$ cat config.mk
export PLATFORM = asap7
export DESIGN_NAME = updown_btn_cmd
export DESIGN_NICKNAME = d
export VERILOG_FILES = /design/src/rtl/updown_btn_cmd.sv
export SDC_FILE = /design/constraint.sdc
export NUM_CORES = 1
export LEC_CHECK = 0
export ABC_AREA = 1
export ABC_CLOCK_PERIOD_IN_PS = 240
export BUFFER_PORTS_ARGS = -buffer_cell BUFx2_ASAP7_75t_R
export CAP_MARGIN = 20
export CORE_ASPECT_RATIO = 0.9
export CORE_UTILIZATION = 30
export CORNER = TC
export CTS_BUF_LIST = BUFx4_ASAP7_75t_R BUFx8_ASAP7_75t_R
export DETAILED_ROUTE_END_ITERATION = 8
export GPL_TIMING_DRIVEN = 0
export SKIP_CTS_REPAIR_TIMING = 1
export SYNTH_ARGS = -nofsm -noshare
export SYNTH_HDL_FRONTEND = slang
export SYNTH_SLANG_ARGS = --single-unit
$ cat constraint.sdc
# times in ps, capacitances in fF
create_clock -name clk -period 240 [get_ports clk]
set_clock_uncertainty 10 [all_clocks]
set_input_delay 12 -clock clk [delete_from_list [all_inputs] [get_ports clk]]
set_output_delay 12 -clock clk [all_outputs]
set_load 10 [all_outputs]
$ cat src/rtl/updown_btn_cmd.sv
// Up/down pushbutton command stage: sync, debounce, press arbiter, pulse out.
// Define AUTO_REPEAT_EN to add hold-to-repeat pulses in the held states.
module updown_btn_cmd #(
  parameter int DEB_CYCLES    = 16,
  parameter int DEB_W         = 8,
  parameter int REPEAT_DELAY  = 64,
  parameter int REPEAT_PERIOD = 16
) (
  input  logic       clk,
  input  logic       rst,
  input  logic       btn_up,
  input  logic       btn_down,
  output logic       up,
  output logic       down,
  output logic [1:0] deb_lvl
);

  typedef enum logic [1:0] {
    IDLE,
    HELD_UP,
    HELD_DN,
    LOCK
  } state_t;

  localparam logic [DEB_W-1:0] DEB_MAX = DEB_W'(DEB_CYCLES - 1);

  logic [1:0]       s1;
  logic [1:0]       s2;
  logic [1:0]       lvl_d;
  logic [DEB_W-1:0] cnt [2];
  logic [1:0]       rise;
  logic [1:0]       fall;
  logic             rpt;
  state_t           st;

  always_ff @(posedge clk or negedge rst) begin
    if (!rst) begin
      s1 <= '0;
      s2 <= '0;
    end else begin
      s1 <= {btn_down, btn_up};
      s2 <= s1;
    end
  end

  always_ff @(posedge clk or negedge rst) begin
    if (!rst) begin
      deb_lvl <= '0;
      lvl_d   <= '0;
      cnt[0]  <= '0;
      cnt[1]  <= '0;
    end else begin
      lvl_d <= deb_lvl;
      for (int i = 0; i < 2; i++) begin
        if (s2[i] == deb_lvl[i]) begin
          cnt[i] <= '0;
        end else if (cnt[i] == DEB_MAX) begin
          deb_lvl[i] <= ~deb_lvl[i];
          cnt[i]     <= '0;
        end else begin
          cnt[i] <= cnt[i] + 1'b1;
        end
      end
    end
  end

  assign rise = deb_lvl & ~lvl_d;
  assign fall = ~deb_lvl & lvl_d;

`ifdef AUTO_REPEAT_EN
  localparam int RMAX = (REPEAT_DELAY > REPEAT_PERIOD) ?
                        REPEAT_DELAY : REPEAT_PERIOD;
  localparam int RW   = $clog2(RMAX + 1);

  logic [RW-1:0] rc;
  logic          held;

  assign held = (st == HELD_UP) || (st == HELD_DN);
  assign rpt  = held && (rc == '0);

  // countdown to the next repeat; reloads outside the held states
  always_ff @(posedge clk or negedge rst) begin
    if (!rst) begin
      rc <= '0;
    end else if (!held) begin
      rc <= RW'(REPEAT_DELAY - 1);
    end else if (rc == '0) begin
      rc <= RW'(REPEAT_PERIOD - 1);
    end else begin
      rc <= rc - 1'b1;
    end
  end
`else
  assign rpt = 1'b0;
`endif

  always_ff @(posedge clk or negedge rst) begin
    if (!rst) begin
      st   <= IDLE;
      up   <= 1'b0;
      down <= 1'b0;
    end else begin
      up   <= 1'b0;
      down <= 1'b0;
      unique case (st)
        IDLE: begin
          if (rise == 2'b11) begin
            st <= LOCK;
          end else if (rise[0]) begin
            up <= 1'b1;
            st <= HELD_UP;
          end else if (rise[1]) begin
            down <= 1'b1;
            st   <= HELD_DN;
          end
        end
        HELD_UP: begin
          if (rise[1]) st <= LOCK;
          else if (fall[0]) st <= IDLE;
          else if (rpt) up <= 1'b1;
        end
        HELD_DN: begin
          if (rise[0]) st <= LOCK;
          else if (fall[1]) st <= IDLE;
          else if (rpt) down <= 1'b1;
        end
        LOCK: begin
          if (deb_lvl == 2'b00) st <= IDLE;
        end
      endcase
    end
  end

endmodule
==> flow_summary.toml, run 1 <==
[critical_path]
timing.critical_path.buf_inv = 2
startpoint_type = "register"
worst_setup_path_end_kind = "primary output"
worst-r2r-setup-slack_ps = 18
critPathTopFamily = "flip-flops"
worst-setup-path-type = "register to primary output"
timing.critical_path.cells = "INVx5 > BUFx2"
max_fo_critical_path = 5
cp_data_required_time_ps = 218
crit_path_max_incr_delay_ps = 84
critical-path-slowest-cell = "DFFASRHQNx1_ASAP7_75t_R"
worst_ep_arrival_ps = 201

[routing]
via_per_inst = 4.90
drt_wl_total_microns = 255
drcViolationCount = 0
detail_route.wl_per_cell_microns = 1.09
first_iter_violations = 9
postRouteAntennaNets = 0
route.vias.total = 1142
drtPass1Iterations = 2

[timing]
fin_tns_setup_ps = 0
fmax_mhz = 4480
report.final.slew_viol_count = 0
hold_violations = 0
worst_pin_slew_ps = 118
fin_crit_period_ps = 223
slew_headroom = 0.631
min_period_over_period = 0.930
final-setup-viol-count = 0
whs_ps = 8.17
rsz0062_at_grt = "no"

[grt]
grt_util_all_layers = 0.0325
grt_pass1_wl_microns = 445
global_route.overflow_total = 0
vias_in_the_first_global_route = 1010
grt_max_degree = 29

[synth]
synth_cells = 129
post-synth-top-count-cell = "DFFASRHQNx1_ASAP7_75t_R"
synth_seq_area_share = 0.526
synth-compound-area-share = 0.0882
share_of_synthesized_flip_flops_with_an_asynchronous_set_or_reset = 1.00
netlist_top_cells_area = "DFFASRHQNx1_ASAP7_75t_R (53%), NOR2x1_ASAP7_75t_R (7.8%), NAND2x1_ASAP7_75t_R (5.6%)"
synth_top_area_share = 0.526
post_synth_instance_area_sq_um = 20.2
synth_cell_type_count = 20
parity_gate_share_of_the_synthesized_area_counting_xor_and_xnor_cells = 0.0477
yosys.area.top_type = "DFFASRHQNx1_ASAP7_75t_R"
synthAdderAreaFrac = 0
synth_ff_type = "DFFASRHQNx1_ASAP7_75t_R"
flops_latches_synth = 28
ys.warnings.count = 1
synth_simple_gate_area_frac = 0.289
synth_commonest_cells = "DFFASRHQNx1_ASAP7_75t_R (28), INVx1_ASAP7_75t_R (18), NOR2x1_ASAP7_75t_R (18)"
synth_comb_area_leader = "simple AND/OR/NAND/NOR gates"
mean_post_synth_cell_area_sq_um = 0.156

[die]
start_util = 0.311
placement_rows = 28
design.die.area_sq_um = 104
core_sq_um = 64.9
die_w_microns = 10.6
ios = 8
chipHeight_microns = 9.78

[pwr]
pd_cells_nw_per_um2 = 7930
vdd_ir_max_mv = 2.18
totalPowerFinal_mw = 0.195
cellLeakagePower_nw = 15.5

[final_layout]
stdcell_count = 233
insertedDiodeCount = 0
synth_to_layout_area_growth_pct = 22.0
fin_nets = 183
fraction_of_final_layout_cells_with_drive_strength_greater_than_1 = 0.249

[clock_tree]
clk-insertion-delay-late_ps = 54
clock_sink_count = 28
clkTransAtPathRegs_ps = 27
clockBufferDepth = 2
cts_tree = "done"
ctsHtreeMaxLevel = 1
clock_tree.root_cell = "BUFx4_ASAP7_75t_R"
inserted_clock_buffers = 3

[min_path]
timing.hold.worst.class = "primary input to asynchronous set/reset pin"

[outcome]
outcome = "finished clean"

[placed_design]
dpl.cell_count = 219
port_buffers = 7
globalplace.congestion = 0.512
place_hpwl_microns = 184

[flow_run]
max_cap_viol_count = 0
tightest hold or removal path: cells and delay by family:
kind | cells | cell delay (ps)
buffers and inverters | 4 | 100
metrics by stage:
stage | instance area (sq um) | utilization | worst slack (ps)
4_1_cts | 23.8 | 0.367 | 14.3
5_1_grt | 24.6 | 0.379 | 9.40
3_5_place_dp | 23.5 | 0.362 | 17.5
3_3_place_gp | 23.5 | 0.362 | 18.5
2_1_floorplan | 21.4 | - | 14.6
6_report | 24.6 | 0.379 | 16.8
cell usage in the layout (no fill, tap or decap), types with 2 or more instances in the layout:
cell type | netlist | layout
BUFx2_ASAP7_75t_R | 0 | 18
AND4x1_ASAP7_75t_R | 2 | 2
DFFASRHQNx1_ASAP7_75t_R | 28 | 28
TIEHIx1_ASAP7_75t_R | 1 | 28
OA21x2_ASAP7_75t_R | 6 | 6
NOR2x1_ASAP7_75t_R | 18 | 18
NAND2x2_ASAP7_75t_R | 4 | 4
XNOR2x2_ASAP7_75t_R | 2 | 2
NAND2x1_ASAP7_75t_R | 13 | 13
INVx1_ASAP7_75t_R | 18 | 18
AND2x2_ASAP7_75t_R | 3 | 3
NOR2x2_ASAP7_75t_R | 2 | 2
OAI21x1_ASAP7_75t_R | 3 | 3
BUFx4_ASAP7_75t_R | 0 | 3
XOR2x2_ASAP7_75t_R | 4 | 4
AOI21x1_ASAP7_75t_R | 4 | 4
OR3x1_ASAP7_75t_R | 4 | 4
AOI211x1_ASAP7_75t_R | 2 | 2
AND3x1_ASAP7_75t_R | 9 | 9
NOR3x1_ASAP7_75t_R | 4 | 4
cell families after synthesis:
family | count (synthesis)
AO/OA/AOI/OAI | 15
XOR/XNOR | 6
buffers and inverters | 20
flip-flops | 28
AND/OR/NAND/NOR | 59
other | 1
metal layers:
metal,vias to the layer above,part of all wire,global-route usage,routed length (microns)
M6,0,0,0,0
M3,28,0.50,0.0625,128
M7,-,0,0,0
M1,472,-,-,-
M2,636,0.42,0.0758,107
M4,6,0.067,0.0150,17
M5,0,0.0078,0.00597,2
where the power goes:
group          leakage, nW  internal [mW]  switching [mW]
clock                0.358         0.0230          0.0382
sequential            4.20         0.0899         0.00562
combinational         10.9         0.0153          0.0231
sequential cells by signal (all words and copies together), names as in the netlist:
name / flops
cnt: 16
deb_lvl: 2
down: 1
lvl_d: 2
s1: 2
s2: 2
st: 2
up: 1
final timing paths:
| kind | start | to | depth (start not counted) |
|---|---|---|---|
| setup / recovery | deb_lvl[0] | deb_lvl[0] | 2 |
| hold / removal | rst | cnt[6] | 4 |
| setup reg to reg | deb_lvl[0] | cnt[14] | 4 |
| hold reg to reg | s1[1] | s2[1] | 1 |
| max in group asynchronous | rst | cnt[10] | 4 |
| min in group clk | btn_up | s1[0] | 5 |
layout make-up:
class / count / area (sq um)
well taps: 56 / 1.63
fillers: 315 / 40.3
multi-input cells: 80 / 8.57
clock buffers: 3 / 0.306
flip-flops and latches: 28 / 10.6
inverters: 20 / 0.948
tie cells: 28 / 1.22
repair buffers: 18 / 1.31
No activity file was read; power rests on OpenSTA's default activity.
==> run 2: changes to the inputs <==
Settings changed: ABC_AREA 1 to default, HOLD_SLACK_MARGIN from default to 5.0.
==> flow_summary.toml, run 2 <==
[outcome]
outcome = "finished, violations left"
violations = "negative setup slack"

[synth]
synth_seq_area_share = 0.606
synth_top_area_share = 0.606
synth_cells = 103
post-synth-top-count-cell = "DFFASRHQNx1_ASAP7_75t_R"
yosys.area.top_type = "DFFASRHQNx1_ASAP7_75t_R"
flops_latches_synth = 28
synth_ff_type = "DFFASRHQNx1_ASAP7_75t_R"
post_synth_instance_area_sq_um = 17.5
synth_cell_type_count = 18
synth_commonest_cells = "DFFASRHQNx1_ASAP7_75t_R (28), INVx1_ASAP7_75t_R (11), NAND2x1_ASAP7_75t_R (11)"
mean_post_synth_cell_area_sq_um = 0.170
netlist_top_cells_area = "DFFASRHQNx1_ASAP7_75t_R (61%), NAND2x1_ASAP7_75t_R (5.5%), XOR2x2_ASAP7_75t_R (5.5%)"
share_of_synthesized_flip_flops_with_an_asynchronous_set_or_reset = 1.00
ys.warnings.count = 1

[routing]
drt_wl_total_microns = 250
first_iter_violations = 21
detail_route.wl_per_cell_microns = 1.15
drcViolationCount = 0
via_per_inst = 5.16
drtPass1Iterations = 2
postRouteAntennaNets = 0
route.vias.total = 1124

[critical_path]
cp_data_required_time_ps = 273
worst-setup-path-type = "register to register"
max_fo_critical_path = 4
worst_ep_arrival_ps = 282
reg2reg_depth = 4
startpoint_type = "register"
worst_setup_path_end_kind = "register"

[pwr]
pd_cells_nw_per_um2 = 7880
power.switching_fraction = 0.313
power.net_switching_mw = 0.0571
power.clock.fraction = 0.361
comb_power_share = 0.136
cellLeakagePower_nw = 16.3
vdd_ir_max_mv = 2.21
internal_power_mw = 0.125
sequentialPowerShare = 0.503

[clock_tree]
cts_tree = "done"
clk-insertion-delay-late_ps = 55
clkTransAtPathRegs_ps = 29
clock_sink_count = 28
ctsHtreeMaxLevel = 1
clock_tree.root_cell = "BUFx4_ASAP7_75t_R"
inserted_clock_buffers = 3
clockBufferDepth = 2

[die]
chipHeight_microns = 9.25
core_sq_um = 56.1
placement_rows = 26
ios = 8
die_w_microns = 10.1
start_util = 0.312
design.die.area_sq_um = 93.0

[final_layout]
fin_nets = 171
insertedDiodeCount = 0
most-common-layout-cells = "DFFASRHQNx1_ASAP7_75t_R (28), TIEHIx1_ASAP7_75t_R (28), BUFx2_ASAP7_75t_R (18)"
fraction_of_final_layout_cells_with_drive_strength_greater_than_1 = 0.337
synth_to_layout_area_growth_pct = 32.0
stdcell_count = 218
largest_register_ff_count = 16
largest_register = "cnt"

[grt]
grt_max_degree = 29
vias_in_the_first_global_route = 960
global_route.overflow_total = 0
grt_util_all_layers = 0.0334
grt_pass1_wl_microns = 402

[timing]
worst_pin_slew_ps = 121
min_period_over_period = 1.04
slew_headroom = 0.621
fin_crit_period_ps = 250
fmax_mhz = 4000
hold_violations = 0
final-setup-viol-count = 2
rsz0062_at_grt = "yes"
postLayoutSetupSlackWorst_ps = -9.86
report.final.slew_viol_count = 0

[placed_design]
placement.setup.worst_slack_ps = -13.5
place_hpwl_microns = 174
globalplace.congestion = 0.490
port_buffers = 7
dpl.cell_count = 189

[min_path]
timing.hold.worst.class = "primary input to asynchronous set/reset pin"

[flow_run]
max_cap_viol_count = 0
==> run 2: path summary, 6_finish.rpt <==
path	start	to	slack, ps
max	cnt[8]	cnt[15]	-10
min	rst	cnt[10]	8
max reg2reg	cnt[8]	cnt[15]	-10
min reg2reg	s1[1]	s2[1]	32
max in group asynchronous	rst	cnt[7]	182
min in group clk	btn_up	s1[0]	10
==> run 2: area by class of cell <==
| type | count | area (sq um) |
|---|---|---|
| fillers | 287 | 33.0 |
| flip-flops and latches | 28 | 10.6 |
| multi-input cells | 63 | 6.39 |
| repair buffers | 32 | 2.54 |
| well taps | 52 | 1.52 |
| tie cells | 28 | 1.22 |
| inverters | 11 | 0.481 |
| clock buffers | 3 | 0.306 |
| clock inverters | 1 | 0.0729 |
==> run 2: power groups by stage <==
stage                     registers [mW]  clock network, mW  logic (mW)
after floorplan                   0.0946                  0      0.0121
after global placement            0.0950                  0      0.0160
after detailed placement          0.0952                  0      0.0161
after CTS                         0.0923             0.0677      0.0162
after global routing              0.0918             0.0719      0.0261
final                             0.0916             0.0658      0.0248
==> run 2: cells by family (layout without fill, tap and decap cells) <==
group	after synthesis	count (layout)	synth area share
DFF	28	28	0.606
other	1	28	0.00250
xor gates and xnor gates	6	6	0.0549
and+or+nand+nor	47	47	0.250
AOI/OAI and AO/OA	10	10	0.0591
buffers and inverters	11	47	0.0275
==> run 2: metrics by stage <==
stage / utilization / setup TNS [ps] / hold slack, ps / power (mW) / cell area, sq um
after floorplan: - / -10.5 / -19.2 / 0.107 / 18.7
after global placement: 0.370 / -20.9 / 7.46 / 0.111 / 20.7
after detailed placement: 0.370 / -25.4 / 7.53 / 0.111 / 20.7
after CTS: 0.376 / -31.5 / -58.3 / 0.176 / 21.1
after global routing: 0.412 / -28.0 / 7.85 / 0.190 / 23.1
final: 0.412 / -17.3 / 8.27 / 0.182 / 23.1
==> run 2: layer usage <==
layer	track usage	vias to the layer above	routed length, microns
M4	0.00752	6	10
M2	0.0748	644	106
M5	0.0184	0	9
M7	0	-	0
M6	0	0	0
M3	0.0636	36	124
M1	-	438	-
==> run 2: critical path: stages (launching register included) <==
cell and delay [ps]:
DFFASRHQNx1_ASAP7_75t_R 74, OR5x1_ASAP7_75t_R 63, OR3x1_ASAP7_75t_R 37, XOR2x2_ASAP7_75t_R 35, AND2x4_ASAP7_75t_R 18
==> run 3: changes to the inputs <==
--- a/config.mk
+++ b/config.mk
@@ -10,5 +10,5 @@
 export CAP_MARGIN = 20
 export CORE_ASPECT_RATIO = 0.9
-export CORE_UTILIZATION = 30
+export CORE_UTILIZATION = 60
 export CORNER = TC
 export CTS_BUF_LIST = BUFx4_ASAP7_75t_R BUFx8_ASAP7_75t_R
@@ -16,4 +16,5 @@
 export GPL_TIMING_DRIVEN = 0
 export HOLD_SLACK_MARGIN = 5.0
+export PLACE_DENSITY = 0.81
 export SKIP_CTS_REPAIR_TIMING = 1
 export SYNTH_ARGS = -nofsm -noshare
==> constraint.sdc (replaced) <==
# times in ps, capacitances in fF
create_clock -name clk -period 240 [get_ports clk]
set_clock_uncertainty 10 [all_clocks]
set_input_delay 24 -clock clk [delete_from_list [all_inputs] [get_ports clk]]
set_output_delay 24 -clock clk [all_outputs]
set_load 10 [all_outputs]
==> flow_summary.toml, run 3 (same netlist as run 2, synthesis figures left out) <==
[timing]
fin_crit_period_ps = 250
hold_violations = 0
whs_ps = 3.63
postLayoutSetupSlackWorst_ps = -10.5
fmax_mhz = 3990
report.final.slew_viol_count = 0
rsz0062_at_grt = "yes"
min_period_over_period = 1.04
slew_headroom = 0.619
worst_pin_slew_ps = 122
final-setup-viol-count = 3

[final_layout]
largest_register = "cnt"
most-common-layout-cells = "DFFASRHQNx1_ASAP7_75t_R (28), TIEHIx1_ASAP7_75t_R (28), BUFx2_ASAP7_75t_R (15), BUFx3_ASAP7_75t_R (15)"
largest_register_ff_count = 16
insertedDiodeCount = 0
synth_to_layout_area_growth_pct = 28.2
multi_input_area_sq_um = 6.39
fin_nets = 169
fillers = 122
layout.cell_area.non_filler_sq_um = 22.5
fraction_of_final_layout_cells_with_drive_strength_greater_than_1 = 0.325
stdcell_count = 199
final-seq-area_sq_um = 10.6

[critical_path]
rr_startpoint = "cnt[3]"
worst_setup_path_end_kind = "register"
worst-r2r-setup-slack_ps = -10
max_fo_critical_path = 4
worst_ep_arrival_ps = 281
cp_data_required_time_ps = 271
startpoint_type = "register"
reg2reg_depth = 4
worst-setup-path-type = "register to register"
worst_r2r_endpoint = "cnt[7]"

[routing]
detailroute.wirelength.m4_microns = 21
route.vias.total = 1121
detail_route.wl_per_cell_microns = 1.30
drtPass1Iterations = 3
first_iter_violations = 8
via_per_inst = 5.63
drt_m2_wl_microns = 102
postRouteAntennaNets = 0
drt_wl_total_microns = 259
drcViolationCount = 0
m3_wirelength_microns = 131

[clock_tree]
inserted_clock_buffers = 3
cts_tree = "done"
clock_tree.root_cell = "BUFx4_ASAP7_75t_R"
clockBufferDepth = 2
clk-insertion-delay-late_ps = 53
clock_sink_count = 28
ctsHtreeMaxLevel = 1
clkTransAtPathRegs_ps = 26

[placed_design]
globalplace.congestion = 0.479
placement.setup.worst_slack_ps = -13.6
place_area_sq_um = 20.3
dpl.cell_count = 173
place_hpwl_microns = 176
port_buffers = 7

[die]
start_util = 0.636
core_sq_um = 27.6
chipHeight_microns = 7.13
placement_rows = 18
die_w_microns = 7.70
design.die.area_sq_um = 54.8
ios = 8

[grt]
grt_max_degree = 29
vias_in_the_first_global_route = 988
global_route.overflow_total = 0
grt_util_all_layers = 0.0570
grt_pass1_wl_microns = 396

[flow_run]
max_cap_viol_count = 0

[pwr]
totalPowerFinal_mw = 0.176
pd_cells_nw_per_um2 = 7860
cellLeakagePower_nw = 16.2
vdd_ir_max_mv = 5.42

[min_path]
timing.hold.worst.class = "primary input to asynchronous set/reset pin"

[outcome]
outcome = "finished, violations left"
violations = "negative setup slack"
run 3: how the worst max path moves through the flow:
stage / endpoint / cells past startpoint / from
finish: cnt[7] / 4 / cnt[3]
global placement: cnt[15] / 4 / cnt[11]
floorplan: cnt[7] / 4 / cnt[1]
CTS: cnt[7] / 4 / cnt[1]
detailed placement: cnt[7] / 4 / cnt[1]
global route: cnt[7] / 4 / cnt[3]
run 3: critical path, cell delays in order, from the launching register on:
cell and delay [ps]:
DFFASRHQNx1_ASAP7_75t_R 72, OR5x1_ASAP7_75t_R 62, OR3x1_ASAP7_75t_R 38, XOR2x2_ASAP7_75t_R 36, AND2x4_ASAP7_75t_R 18
run 3: power by group:
group          internal, mW  total, mW  switching [mW]
sequential           0.0878     0.0916         0.00374
combinational        0.0125     0.0248          0.0123
clock                0.0230     0.0601          0.0371
total                 0.123      0.176          0.0531
run 3: metrics by stage:
stage | utilization | TNS (ps)
after floorplan | - | -10.5
after global placement | 0.735 | -18.8
after detailed placement | 0.735 | -26.2
after CTS | 0.747 | -32.6
after global routing | 0.815 | -31.4
final | 0.815 | -17.1
run 3: cell type report:
cell class	count	area share
timing repair buffer	30	0.107
inverter	11	0.0214
sequential	28	0.472
multi-input combinational	63	0.284
tie	28	0.0545
tap	36	0.0467
clock buffer	3	0.0136
run 3: layer usage:
| layer | share of wire | GRT usage | vias up |
|---|---|---|---|
| M1 | - | - | 433 |
| M2 | 0.39 | 0.129 | 624 |
| M3 | 0.51 | 0.114 | 59 |
| M4 | 0.081 | 0.0176 | 5 |
| M5 | 0.012 | 0.0189 | 0 |
| M6 | 0 | 0 | 0 |
| M7 | 0 | 0 | - |
